[src/rtl/jtkiwi_sub_bus.sv]
// Sub CPU bus decoder: comm RAM port, ROM banking, IO selects,
// VBLANK interrupt and sub CPU reset sequencing.
module jtkiwi_sub_bus #(
    parameter int RST_HOLD = 16
) (
    input  logic        rst,
    input  logic        clk,
    input  logic        cen6,
    input  logic        LVBL,
    input  logic        snd_rstn,
    output logic        cpu_rst,
    input  logic [15:0] A,
    input  logic [7:0]  cpu_dout,
    input  logic        mreq_n,
    input  logic        iorq_n,
    input  logic        m1_n,
    input  logic        wr_n,
    output logic [7:0]  cpu_din,
    output logic        int_n,
    output logic        wait_n,
    output logic [12:0] shr_addr,
    output logic [7:0]  shr_din,
    output logic        shr_we,
    input  logic [7:0]  shr_dout,
    output logic [16:0] rom_addr,
    output logic        rom_cs,
    input  logic        rom_ok,
    input  logic [7:0]  rom_data,
    output logic        fm_cs,
    output logic        fm_a0,
    input  logic [7:0]  fm_dout,
    input  logic [7:0]  in0,
    input  logic [7:0]  in1
);

    localparam int CW = $clog2(RST_HOLD + 1);

    typedef enum logic [1:0] {
        RS_HOLD,
        RS_RELEASE,
        RS_RUN
    } rst_st_t;

    typedef enum logic [1:0] {
        WS_IDLE,
        WS_WR,
        WS_DONE
    } wr_st_t;

    rst_st_t       rst_st;
    wr_st_t        wr_st;
    logic [CW-1:0] rst_cnt;
    logic [2:0]    bank;
    logic [2:0]    win_bank;
    logic          ram_cs;
    logic          in0_cs;
    logic          in1_cs;
    logic          lvbl_l;

    logic rom_lo, rom_win, ram_rg, fm_rg;
    logic in0_rg, in1_rg, bank_rg;

    always_comb begin
        rom_lo  = !A[15];
        rom_win = A[15:14] == 2'b10;
        ram_rg  = A[15:13] == 3'b110;
        fm_rg   = A[15:1]  == 15'h7000;
        in0_rg  = A == 16'hE800;
        in1_rg  = A == 16'hE801;
        bank_rg = A == 16'hF000;
    end

    // 3-bit add so the window wraps: bank 6 -> 0, bank 7 -> 1
    assign win_bank = bank + 3'd2;
    assign wait_n   = !(rom_cs && !rom_ok);
    assign fm_a0    = A[0];

    always_ff @(posedge clk or posedge rst) begin
        if (rst) begin
            rst_st  <= RS_HOLD;
            rst_cnt <= '0;
            cpu_rst <= 1'b1;
        end else if (!snd_rstn) begin
            rst_st  <= RS_HOLD;
            rst_cnt <= '0;
            cpu_rst <= 1'b1;
        end else begin
            case (rst_st)
                RS_HOLD: begin
                    rst_st  <= RS_RELEASE;
                    rst_cnt <= '0;
                    cpu_rst <= 1'b1;
                end
                RS_RELEASE: begin
                    if (cen6) begin
                        if (rst_cnt == CW'(RST_HOLD - 1)) begin
                            rst_st  <= RS_RUN;
                            cpu_rst <= 1'b0;
                        end else begin
                            rst_cnt <= rst_cnt + 1'b1;
                        end
                    end
                end
                RS_RUN:  cpu_rst <= 1'b0;
                default: rst_st <= RS_HOLD;
            endcase
        end
    end

    always_ff @(posedge clk or posedge rst) begin
        if (rst) begin
            rom_cs   <= 1'b0;
            ram_cs   <= 1'b0;
            fm_cs    <= 1'b0;
            in0_cs   <= 1'b0;
            in1_cs   <= 1'b0;
            rom_addr <= '0;
        end else begin
            rom_cs <= !mreq_n && (rom_lo || rom_win);
            ram_cs <= !mreq_n && ram_rg;
            fm_cs  <= !mreq_n && fm_rg;
            in0_cs <= !mreq_n && in0_rg;
            in1_cs <= !mreq_n && in1_rg;
            if (!mreq_n && rom_lo)
                rom_addr <= {2'b00, A[14:0]};
            else if (!mreq_n && rom_win)
                rom_addr <= {win_bank, A[13:0]};
        end
    end

    always_ff @(posedge clk or posedge rst) begin
        if (rst) begin
            cpu_din <= 8'hFF;
        end else begin
            if (rom_cs) begin
                if (rom_ok) cpu_din <= rom_data;
            end else if (ram_cs) begin
                cpu_din <= shr_dout;
            end else if (fm_cs) begin
                cpu_din <= fm_dout;
            end else if (in0_cs) begin
                cpu_din <= in0;
            end else if (in1_cs) begin
                cpu_din <= in1;
            end else begin
                cpu_din <= 8'hFF;
            end
        end
    end

    // One strobe per Z80 write, however long wr_n stays low
    always_ff @(posedge clk or posedge rst) begin
        if (rst) begin
            wr_st    <= WS_IDLE;
            shr_we   <= 1'b0;
            shr_addr <= '0;
            shr_din  <= '0;
            bank     <= '0;
        end else if (!snd_rstn) begin
            wr_st  <= WS_IDLE;
            shr_we <= 1'b0;
            bank   <= '0;
        end else begin
            if (!mreq_n && wr_n && ram_rg)
                shr_addr <= A[12:0];
            case (wr_st)
                WS_IDLE: begin
                    shr_we <= 1'b0;
                    if (!mreq_n && !wr_n) begin
                        wr_st <= WS_WR;
                        if (ram_rg) begin
                            shr_we   <= 1'b1;
                            shr_addr <= A[12:0];
                            shr_din  <= cpu_dout;
                        end
                        if (bank_rg) bank <= cpu_dout[2:0];
                    end
                end
                WS_WR: begin
                    shr_we <= 1'b0;
                    wr_st  <= WS_DONE;
                end
                WS_DONE: begin
                    shr_we <= 1'b0;
                    if (wr_n || mreq_n) wr_st <= WS_IDLE;
                end
                default: begin
                    shr_we <= 1'b0;
                    wr_st  <= WS_IDLE;
                end
            endcase
        end
    end

    // An acknowledge in the same clk as a new edge wins
    always_ff @(posedge clk or posedge rst) begin
        if (rst) begin
            int_n  <= 1'b1;
            lvbl_l <= 1'b1;
        end else begin
            lvbl_l <= LVBL;
            if (!snd_rstn)
                int_n <= 1'b1;
            else if (!iorq_n && !m1_n)
                int_n <= 1'b1;
            else if (lvbl_l && !LVBL)
                int_n <= 1'b0;
        end
    end

endmodule

[config.mk]
export PLATFORM = asap7
export DESIGN_NAME = jtkiwi_sub_bus
export DESIGN_NICKNAME = d
export VERILOG_FILES = /design/src/rtl/jtkiwi_sub_bus.sv
export SDC_FILE = /design/constraint.sdc
export NUM_CORES = 1
export LEC_CHECK = 0
export ABC_AREA = 1
export BUFFER_PORTS_ARGS = -buffer_cell BUFx2_ASAP7_75t_R
export CORE_MARGIN = 2
export CORE_UTILIZATION = 53
export CORNER = WC
export DETAILED_ROUTE_END_ITERATION = 10
export PLACE_DENSITY_LB_ADDON = 0.25
export SLEW_MARGIN = 20
export SYNTH_ARGS = -nofsm -noshare
export SYNTH_HDL_FRONTEND = slang
export SYNTH_SLANG_ARGS = --single-unit
[constraint.sdc]
# times in ps, capacitances in fF
create_clock -name clk -period 720 [get_ports clk]
set_input_delay 144 -clock clk [delete_from_list [all_inputs] [get_ports clk]]
set_output_delay 144 -clock clk [all_outputs]
set_load 1 [all_outputs]
==> results of run 1 <==
## metrics by stage
stage | util, % | hold WS [ps] | worst slack (ps)
final | 70.45 | 39.82 | 166.2
after global routing | 70.45 | 30.29 | 145.3
after CTS | 70.45 | 36.94 | 161.9
after detailed placement | 68.77 | 88.28 | 214.1
after global placement | 68.77 | 86.66 | 224.3
after floorplan | - | 84.13 | 138.3
## routing by layer
| metal | share of wire, % | GRT usage (%) | vias up |
|---|---|---|---|
| M1 | - | - | 1596 |
| M2 | 34 | 16.06 | 2128 |
| M3 | 45 | 15.07 | 316 |
| M4 | 12 | 3.164 | 86 |
| M5 | 7.7 | 3.874 | 0 |
| M6 | 0 | 0 | 0 |
| M7 | 0 | 0 | - |
## layout by cell type, fill, tap and decap left out
cell type and count:
OR3x1 1, OA211x2 8, AND2x2 6, NAND3x1 6, BUFx10 1, AO21x2 10, NOR2x2 4, OR2x2 10
DFFASRHQNx1 67, AOI21x1 21, NAND2x1 39, AND3x1 38, XOR2x2 2, INVx1 84, OA21x2 12, AND2x4 2
OAI21x1 12, INVx3 3, TIEHIx1 67, NOR2x1 25, BUFx2 136, INVx2 1, INVx5 3, AO22x1 2
NOR3x1 1, NAND2x2 2, AO21x1 37, OR4x1 1, CKINVDCx5p33 1
## power groups by stage
stage          logic (W)  registers [W]  clock network (W)
3_5_place_dp   0.0000536      0.0000855                  0
4_1_cts        0.0000539      0.0000834          0.0000535
5_1_grt        0.0000569      0.0000841          0.0000564
2_1_floorplan  0.0000341      0.0000847                  0
6_report       0.0000532      0.0000833          0.0000531
3_3_place_gp   0.0000530      0.0000853                  0
## cell families after synthesis
family          after synthesis  synth area share (%)
flops                        67                 46.82
simple gates                135                 23.60
buf+inv                     101                 9.514
other cells                   1               0.08062
xor+xnor                      2                0.5912
compound gates              102                 19.40
## how the worst min path moves through the flow
| stage | depth (start not counted) | to |
|---|---|---|
| 3_3_place_gp | 1 | rst_cnt[4] |
| 6_report | 1 | lvbl_l |
| 4_1_cts | 1 | lvbl_l |
| 2_1_floorplan | 1 | rst_cnt[4] |
| 3_5_place_dp | 1 | rst_cnt[4] |
| 5_1_grt | 1 | lvbl_l |
## cell type report
type                            instances  share of cell area (%)
Timing Repair Buffer                  127                   13.46
Clock inverter                          6                   1.124
Sequential cell                        67                   36.93
Tie cell                               67                   4.261
Inverter                               86                   5.533
Multi-Input combinational cell        239                   34.39
Tap cell                               72                   3.053
Clock buffer                           10                   1.251
## cells in the mapped netlist, types with 4 or more instances
library cell and n:
OA211x2 8, OA21x2 12, AND2x2 6, OR2x2 10, OAI21x1 12, AND3x1 38
NAND2x1 39, DFFASRHQNx1 67, INVx1 85, AOI21x1 21, BUFx2 7, BUFx3 4
NAND3x1 6, AO21x2 10, AO21x1 37, NOR2x2 4, NOR2x1 25
## registers in the layout, indices dropped and copies added, names as in the netlist, 2 cells and up
register  cells
rom_addr     17
shr_din       8
cpu_din       8
wr_st         2
rst_st        2
rst_cnt       5
shr_addr     13
bank          3
==> impl_metrics.yaml, run 1 <==
worst_setup_path:
  slowest_delay_ps: 173
  cp.required_ps: 576
  worst-path-max-fanout: 10
  critical-path-top-delay-family: "flip-flops"
  crit_chain: "INVx1 -> BUFx2"
  cp-end-kind: "primary output"
  reg2reg_slack_ps: 317
  cp-start-kind: "flop"
  reg2reg_from: "rom_cs"
  cp-endpoint: "rom_cs"
  worstSetupPathType: "reg2out"
  rr_worst_depth: 3
  critPathBufInv: 2
  worst_ep_arrival_time_ps: 410
  r2r-end: "cpu_din[6]"
  critPathLaunch: "rom_cs"
  cp_slowest_cell: "DFFASRHQNx1"
  worst-path-stages: 2
cells_and_area:
  diodes: 0
  nFillCells: 561
  seq_area_sq_um: 25.40
  drive_above_1_share_pct: 33.39
  final_area_sq_um: 68.77
  finalNonFillerCells: 674
  syn_to_final_growth_pct: 26.77
  final_net_count: 671
  multi_input_area_sq_um: 23.65
sta:
  finalSetupViolCount: 0
  max_freq_mhz: 1806
  finalHoldViolations: 0
  drv_slew: 0
  clock_skew_ps: 10.96
  tightest_slew_ps: 204.9
  rsz0062_at_grt: "no"
  finalSetupTns_ps: 0
  period_needed_ps: 553.8
  period_share_pct: 76.92
  relSlewSlack_pct: 35.96
detailed_routing:
  wl_m3_um: 577
  antenna_left: 0
  wl_m4_um: 156
  drc: 0
  drt-total-wl_mm: 1.270
  vias: 4126
  first_pass_iters: 4
  drt_iter0_markers: 68
  avgViaCountPerCell: 6.122
  wire_per_inst_um: 1.884
  wl_m2_um: 438
placed_design:
  place.port_buffers: 126
  place_hpwl_mm: 1.041
  place_area_sq_um: 67.14
  dp.cells: 658
  place_congestion: 0.5972
power:
  pwr-share-seq_pct: 43.9
  switchingPower_w: 0.00006600
  p_sw_share_pct: 34.82
  power_w: 0.0001896
  power_frac_comb_pct: 28.1
  ir_drop_mv: 1.621
  internal_power_w: 0.0001229
  power_leakage_nw: 657.7
  p_per_area_mw_per_mm2: 2756
  clkPwrFrac_pct: 28.0
min_path:
  min_from: "LVBL"
  hold_path_class: "in2reg"
synth:
  syn_area_sq_um: 54.25
  synth_seq_area_share_pct: 46.82
  synthArstFlopShare_pct: 100.0
  synth_area_leader_cell: "DFFASRHQNx1"
  ys_types: 28
  avgSynthCellArea_sq_um: 0.1330
  syn-instance-count: 408
  synth_ff_type: "DFFASRHQNx1"
  yosysWarnings: 1
  netlist_top_cells_area: "DFFASRHQNx1 47%, INVx1 6.9%, NAND2x1 6.3%, AND3x1 6.1%, AO21x1 6.0%"
  yosys_register_bits: 67
  synth_top_area_share_pct: 46.82
clock_network:
  path_clk_slew_ps: 58
  cts_made_buffers: 9
  cts_sinks: 67
  ctsHoldBuffers: 0
  h-tree-depth: 3
  postCtsSetupRepairBufs: 0
  ctsLongestPathBuffers: 2
  cts_root_buf: "BUFx2"
  clock_latency_ps: 99
  cts_tree: "done"
  cts_resized: 0
floorplanning:
  die_h_um: 14.12
  die-area_sq_um: 199.3
  ios: 127
  start_util_pct: 55.57
  core_area_sq_um: 97.63
  num_rows: 36
  fp.dieW_um: 14.12
flow_run:
  drv_cap: 0
global_routing:
  grt_pass1_wl_mm: 1.979
  grt_max_degree: 42
  grt.overflow.total: 0
  grtUsageTotal_pct: 7.750
  grt_pass1_vias: 3927
run_status:
  outcome: "complete, no violations"
No activity file was read; power rests on OpenSTA's default activity.
==> run 2: changes to the inputs <==
--- a/config.mk
+++ b/config.mk
@@ -5,7 +5,7 @@
 export SDC_FILE = /design/constraint.sdc
 export NUM_CORES = 1
 export LEC_CHECK = 0
-export ABC_AREA = 1
+export ABC_AREA = 0
 export BUFFER_PORTS_ARGS = -buffer_cell BUFx2_ASAP7_75t_R
 export CORE_MARGIN = 2
 export CORE_UTILIZATION = 53
==> constraint.sdc (replaced) <==
# times in ps, capacitances in fF
create_clock -name clk -period 520 [get_ports clk]
set_input_delay 104 -clock clk [delete_from_list [all_inputs] [get_ports clk]]
set_output_delay 104 -clock clk [all_outputs]
set_load 1 [all_outputs]
==> run 2 against run 1 <==
Against the previous run: worst setup slack got worse by 94 ps; global-route usage decreased by 0.12 points; hold slack got worse by 12 ps; sequential power increased by 46%; power increased by 42%; clock power increased by 38%; non-clock buffer count increased by 4; synthesized area decreased by 3.9%; core utilization decreased by 0.62 points; routed wire length decreased by 3.0%; flip-flop and latch count unchanged; combinational power increased by 37%; largest cell class unchanged; largest power group unchanged; highest routed layer unchanged.
==> impl_metrics.yaml, run 2 <==
floorplanning:
  start_util_pct: 54.56
  fp.dieW_um: 13.92
  num_rows: 36
  core_area_sq_um: 95.53
  die-area_sq_um: 193.7
  die_h_um: 13.92
  ios: 127
power:
  power_w: 0.0002683
  power_leakage_nw: 634.4
  p_per_area_mw_per_mm2: 4022
  ir_drop_mv: 1.501
sta:
  max_freq_mhz: 2231
  period_needed_ps: 448.1
  rsz0062_at_grt: "no"
  finalSetupViolCount: 0
  period_share_pct: 86.18
  finalHoldViolations: 0
  clock_skew_ps: 10.01
  finalSetupTns_ps: 0
  tightest_slew_ps: 197.9
  drv_slew: 0
  relSlewSlack_pct: 38.16
synth:
  ys_types: 31
  ys_top_cells_by_count: "76 x INVx1, 67 x DFFASRHQNx1, 50 x OA21x2"
  avgSynthCellArea_sq_um: 0.1357
  synth_ff_type: "DFFASRHQNx1"
  synthArstFlopShare_pct: 100.0
  yosys_register_bits: 67
  syn-instance-count: 384
  syn_area_sq_um: 52.12
  netlist_top_cells_area: "DFFASRHQNx1 49%, OA21x2 9.8%, INVx1 6.4%, AO21x1 4.7%, NAND2x1 4.7%"
  synth_seq_area_share_pct: 48.73
  synth_area_leader_cell: "DFFASRHQNx1"
  synth_top_area_share_pct: 48.73
  yosysWarnings: 1
  synth_most_common_cell: "INVx1"
global_routing:
  grt_pass1_vias: 3830
  grt_max_degree: 40
  grtUsageTotal_pct: 7.625
  use_m2_pct: 16.85
  m4_usage_pct: 3.148
  top_usage_layer: "M2"
  m3_usage_pct: 14.30
  grt.overflow.total: 0
  grt_pass1_wl_mm: 1.916
placed_design:
  place_congestion: 0.5691
  place_hpwl_mm: 1.002
  place.port_buffers: 126
flow_run:
  drv_cap: 0
detailed_routing:
  drt_iter0_markers: 126
  drt-total-wl_mm: 1.232
  first_pass_iters: 3
  antenna_left: 0
  wire_per_inst_um: 1.892
  avgViaCountPerCell: 6.327
  vias: 4119
  drc: 0
clock_network:
  cts_tree: "done"
  ctsLongestPathBuffers: 2
  cts_sinks: 67
  cts_made_buffers: 9
  h-tree-depth: 3
  clock_latency_ps: 100
  cts_resized: 0
  path_clk_slew_ps: 54
  cts_root_buf: "BUFx2"
worst_setup_path:
  worst-path-max-fanout: 9
  worstSetupPathType: "reg2out"
  worst_ep_arrival_time_ps: 344
  cp-end-kind: "primary output"
  reg2reg_slack_ps: 142
  rr_worst_depth: 4
  cp-start-kind: "flop"
  cp.required_ps: 416
cells_and_area:
  layout_commonest_cell: "BUFx2"
  regMostFlops: "rom_addr"
  largest_register_ffs: 17
  reg_top3: "rom_addr (17), shr_addr (13)"
  syn_to_final_growth_pct: 27.97
  final_net_count: 648
  drive_above_1_share_pct: 42.83
  final_cell_mix: "137 x BUFx2, 75 x INVx1, 67 x DFFASRHQNx1, 67 x TIEHIx1, 50 x OA21x2"
  diodes: 0
min_path:
  hold_depth: 2
  hold_path_class: "in2reg"
run_status:
  outcome: "complete, no violations"
-- run 2: metal layers --
metal	vias up	share of wire, %	wire length, um
M3	296	46	563
M4	80	12	143
M1	1566	-	-
M2	2177	36	449
M7	-	0	0
M6	0	0	0
M5	0	6.1	75
-- run 2: kinds of logic after synthesis --
kind of cell	count (synthesis)	synth area share, %
other cells	1	0.08392
buf+inv	94	9.287
flops	67	48.73
xor+xnor	1	0.3077
compound gates	102	20.78
simple gates	119	20.81
-- run 2: path summary, 6_finish.rpt --
path | startpoint | end
setup / recovery | fm_cs | fm_cs
hold / removal | LVBL | lvbl_l
setup reg to reg | wr_st[1] | shr_din[1]
hold reg to reg | rom_addr[16] | rom_addr[16]
max in group asynchronous | rst | wr_st[1]
min in group asynchronous | rst | shr_addr[11]
-- run 2: worst max-delay path, stage by stage, from the launching register on --
cell,delay (ps)
DFFASRHQNx1,130
INVx1,67
BUFx2,49
-- run 2: per-stage QoR --
stage                     setup slack [ps]  instance area [sq um]  std cells  utilization [%]  hold WS [ps]
after floorplan                      129.5                  55.02        450                -         85.14
after global placement               88.75                  65.19        634            68.24         102.4
after detailed placement             88.22                  65.19        634            68.24         102.7
after CTS                            66.72                  66.70        651            69.83         25.14
after global routing                 49.55                  66.70        651            69.83         16.03
final                                71.87                  66.70        651            69.83         27.43
-- run 2: repair_timing --
action / in CTS / in global routing
hold buffers: 1 / 0
endpoints found under the hold margin: 1 / 0
setup buffers: 0 / 0
endpoints found under the setup margin: 0 / 0
-- run 2: where the power goes --
part           internal (W)  total (W)  switching (W)
combinational     0.0000394  0.0000731      0.0000333
sequential         0.000113   0.000122     0.00000855
clock             0.0000278  0.0000731      0.0000453
-- run 2: layout make-up --
| cell class | instances | area, sq um |
|---|---|---|
| tap | 72 | 2.100 |
| clock buffer | 11 | 1.006 |
| timing repair buffer | 131 | 9.623 |
| tie | 67 | 2.931 |
| clock inverter | 5 | 0.4374 |
| multi-input combinational | 222 | 21.86 |
| fill | 516 | 28.82 |
| inverter | 76 | 3.353 |
| sequential | 67 | 25.40 |
==> run 3: changes to the inputs <==
--- a/config.mk
+++ b/config.mk
@@ -8,8 +8,9 @@
 export ABC_AREA = 0
 export BUFFER_PORTS_ARGS = -buffer_cell BUFx2_ASAP7_75t_R
 export CORE_MARGIN = 2
-export CORE_UTILIZATION = 53
+export CORE_UTILIZATION = 57
 export CORNER = WC
+export CTS_CLUSTER_DIAMETER = 30
 export DETAILED_ROUTE_END_ITERATION = 10
 export PLACE_DENSITY_LB_ADDON = 0.25
 export SLEW_MARGIN = 20
==> constraint.sdc (replaced) <==
# times in ps, capacitances in fF
create_clock -name clk -period 560 [get_ports clk]
set_input_delay 112 -clock clk [delete_from_list [all_inputs] [get_ports clk]]
set_output_delay 112 -clock clk [all_outputs]
set_load 1 [all_outputs]
==> run 3 against run 2 <==
Against the previous run: worst setup slack better by 37 ps; core utilization grew 6.0 points; first-iteration DRC count shrank 6.3%; clock power decreased by 17%; sequential power shrank 7%; routed wire length shrank 1.2%; final cell count decreased by 1.2%; clock-buffer cell count rose by 1; highest routed layer unchanged.
==> impl_metrics.yaml, run 3 (synthesized netlist as in run 2, its figures left out) <==
sta:
  finalSetupViolCount: 0
  clock_skew_ps: 8.626
  finalHoldViolations: 0
  tightest_slew_ps: 219.8
  finalSetupTns_ps: 0
  max_freq_mhz: 2215
  relSlewSlack_pct: 31.30
  period_share_pct: 80.62
  rsz0062_at_grt: "no"
  period_needed_ps: 451.5
  drv_slew: 0
detailed_routing:
  vias: 4088
  wire_per_inst_um: 1.893
  wl_m4_um: 149
  antenna_left: 0
  drt_iter0_markers: 118
  drt-total-wl_mm: 1.217
  wl_m3_um: 572
  wl_m2_um: 399
  drc: 0
  avgViaCountPerCell: 6.358
  first_pass_iters: 4
global_routing:
  grt_pass1_vias: 3846
  grtUsageTotal_pct: 8.114
  grt.overflow.total: 0
  grt_pass1_wl_mm: 1.927
  grt_max_degree: 45
floorplanning:
  ios: 127
  start_util_pct: 59.74
  num_rows: 34
  die_h_um: 13.56
  core_area_sq_um: 87.25
  fp.dieW_um: 13.56
  die-area_sq_um: 183.9
cells_and_area:
  largest_register_ffs: 17
  syn_to_final_growth_pct: 26.99
  multi_input_area_sq_um: 21.86
  final_cell_mix: "136 x BUFx2, 75 x INVx1, 67 x DFFASRHQNx1, 67 x TIEHIx1, 50 x OA21x2"
  seq_area_sq_um: 25.40
  final_net_count: 646
  regMostFlops: "rom_addr"
  nFillCells: 493
  layout_commonest_cell: "BUFx2"
  reg_top3: "rom_addr (17), shr_addr (13)"
  finalNonFillerCells: 643
  diodes: 0
  drive_above_1_share_pct: 42.43
placed_design:
  place.port_buffers: 126
  place_congestion: 0.5198
  place_hpwl_mm: 1.012
  dp.cells: 629
flow_run:
  drv_cap: 0
power:
  p_per_area_mw_per_mm2: 3661
  clkPwrFrac_pct: 25.1
  internal_power_w: 0.0001663
  power_frac_comb_pct: 28.0
  ir_drop_mv: 1.542
  p_sw_share_pct: 31.12
  switchingPower_w: 0.00007541
  pwr-share-seq_pct: 46.9
  power_leakage_nw: 627.8
worst_setup_path:
  reg2reg_from: "wr_st[1]"
  slowest_delay_ps: 130
  rr_worst_depth: 4
  worstSetupPathType: "reg2out"
  reg2reg_slack_ps: 182
  worst_ep_arrival_time_ps: 339
  cp-end-kind: "primary output"
  worst-path-max-fanout: 9
  r2r-end: "shr_din[3]"
  cp.required_ps: 448
  cp_slowest_cell: "DFFASRHQNx1"
  crit_chain: "INVx1 -> BUFx2"
  cp-start-kind: "flop"
clock_network:
  cts_resized: 0
  clock_latency_ps: 93
  cts_made_buffers: 9
  ctsHoldBuffers: 0
  path_clk_slew_ps: 47
  postCtsSetupRepairBufs: 0
  cts_tree: "done"
  cts_root_buf: "BUFx2"
  cts_sinks: 67
  ctsLongestPathBuffers: 2
  h-tree-depth: 3
min_path:
  min_from: "LVBL"
  hold_path_class: "in2reg"
  hold_depth: 1
  whs_endpoint: "lvbl_l"
run_status:
  outcome: "complete, no violations"
## run 3: cell types whose count changed in the layout (fill, tap and decap cells not counted), sizes merged
cell  previous run  this run
INV             81        78
BUF            142       141
## run 3: stage by stage
stage                     utilization [%]  area [sq um]  worst slack [ps]   power, W  hold WS [ps]
after floorplan                         -         55.01             10.27  0.0001570         93.14
final                               75.87         66.19             108.5  0.0002423         16.21
after detailed placement            74.47         64.97             104.6  0.0001848         103.3
after global routing                75.87         66.19             82.83  0.0002520         6.946
after global placement              74.47         64.97             114.9  0.0001835         102.2
after CTS                           75.87         66.19             102.3  0.0002432         14.10
## run 3: cell type report
| type | count | area share, % |
|---|---|---|
| Sequential cell | 67 | 38.37 |
| Multi-Input combinational cell | 222 | 33.02 |
| Timing Repair Buffer | 129 | 14.27 |
| Inverter | 76 | 5.066 |
| Tie cell | 67 | 4.427 |
| Tap cell | 68 | 2.996 |
| Clock buffer | 12 | 1.630 |
| Clock inverter | 2 | 0.2203 |
## run 3: metal layers
metal / part of all wire (%) / vias up / global-route usage, %
M1: - / 1560 / -
M4: 12 / 90 / 3.022
M6: 0 / 0 / 0
M3: 47 / 316 / 16.30
M2: 33 / 2122 / 16.60
M7: 0 / - / 0
M5: 7.9 / 0 / 3.895
## run 3: worst max-delay path, delay by kind of cell (launching register included)
family / cells / cell delay [ps]
buf+inv: 2 / 116
flops: 1 / 130
## run 3: worst max path at each step
| stage | from | end | slack (ps) |
|---|---|---|---|
| finish | fm_cs | fm_cs | 109 |
| global route | fm_cs | fm_cs | 83 |
| CTS | fm_cs | fm_cs | 102 |
| detailed placement | snd_rstn | shr_addr[9] | 105 |
| global placement | snd_rstn | shr_addr[9] | 115 |
| floorplan | rst | cpu_din[0] | 10 |
## run 3: power by group through the flow
stage	registers, W	logic, W	clock network [W]
2_1_floorplan	0.000115	0.0000419	0
3_3_place_gp	0.000116	0.0000673	0
3_5_place_dp	0.000116	0.0000685	0
4_1_cts	0.000114	0.0000687	0.0000607
5_1_grt	0.000114	0.0000723	0.0000653
6_report	0.000114	0.0000679	0.0000607
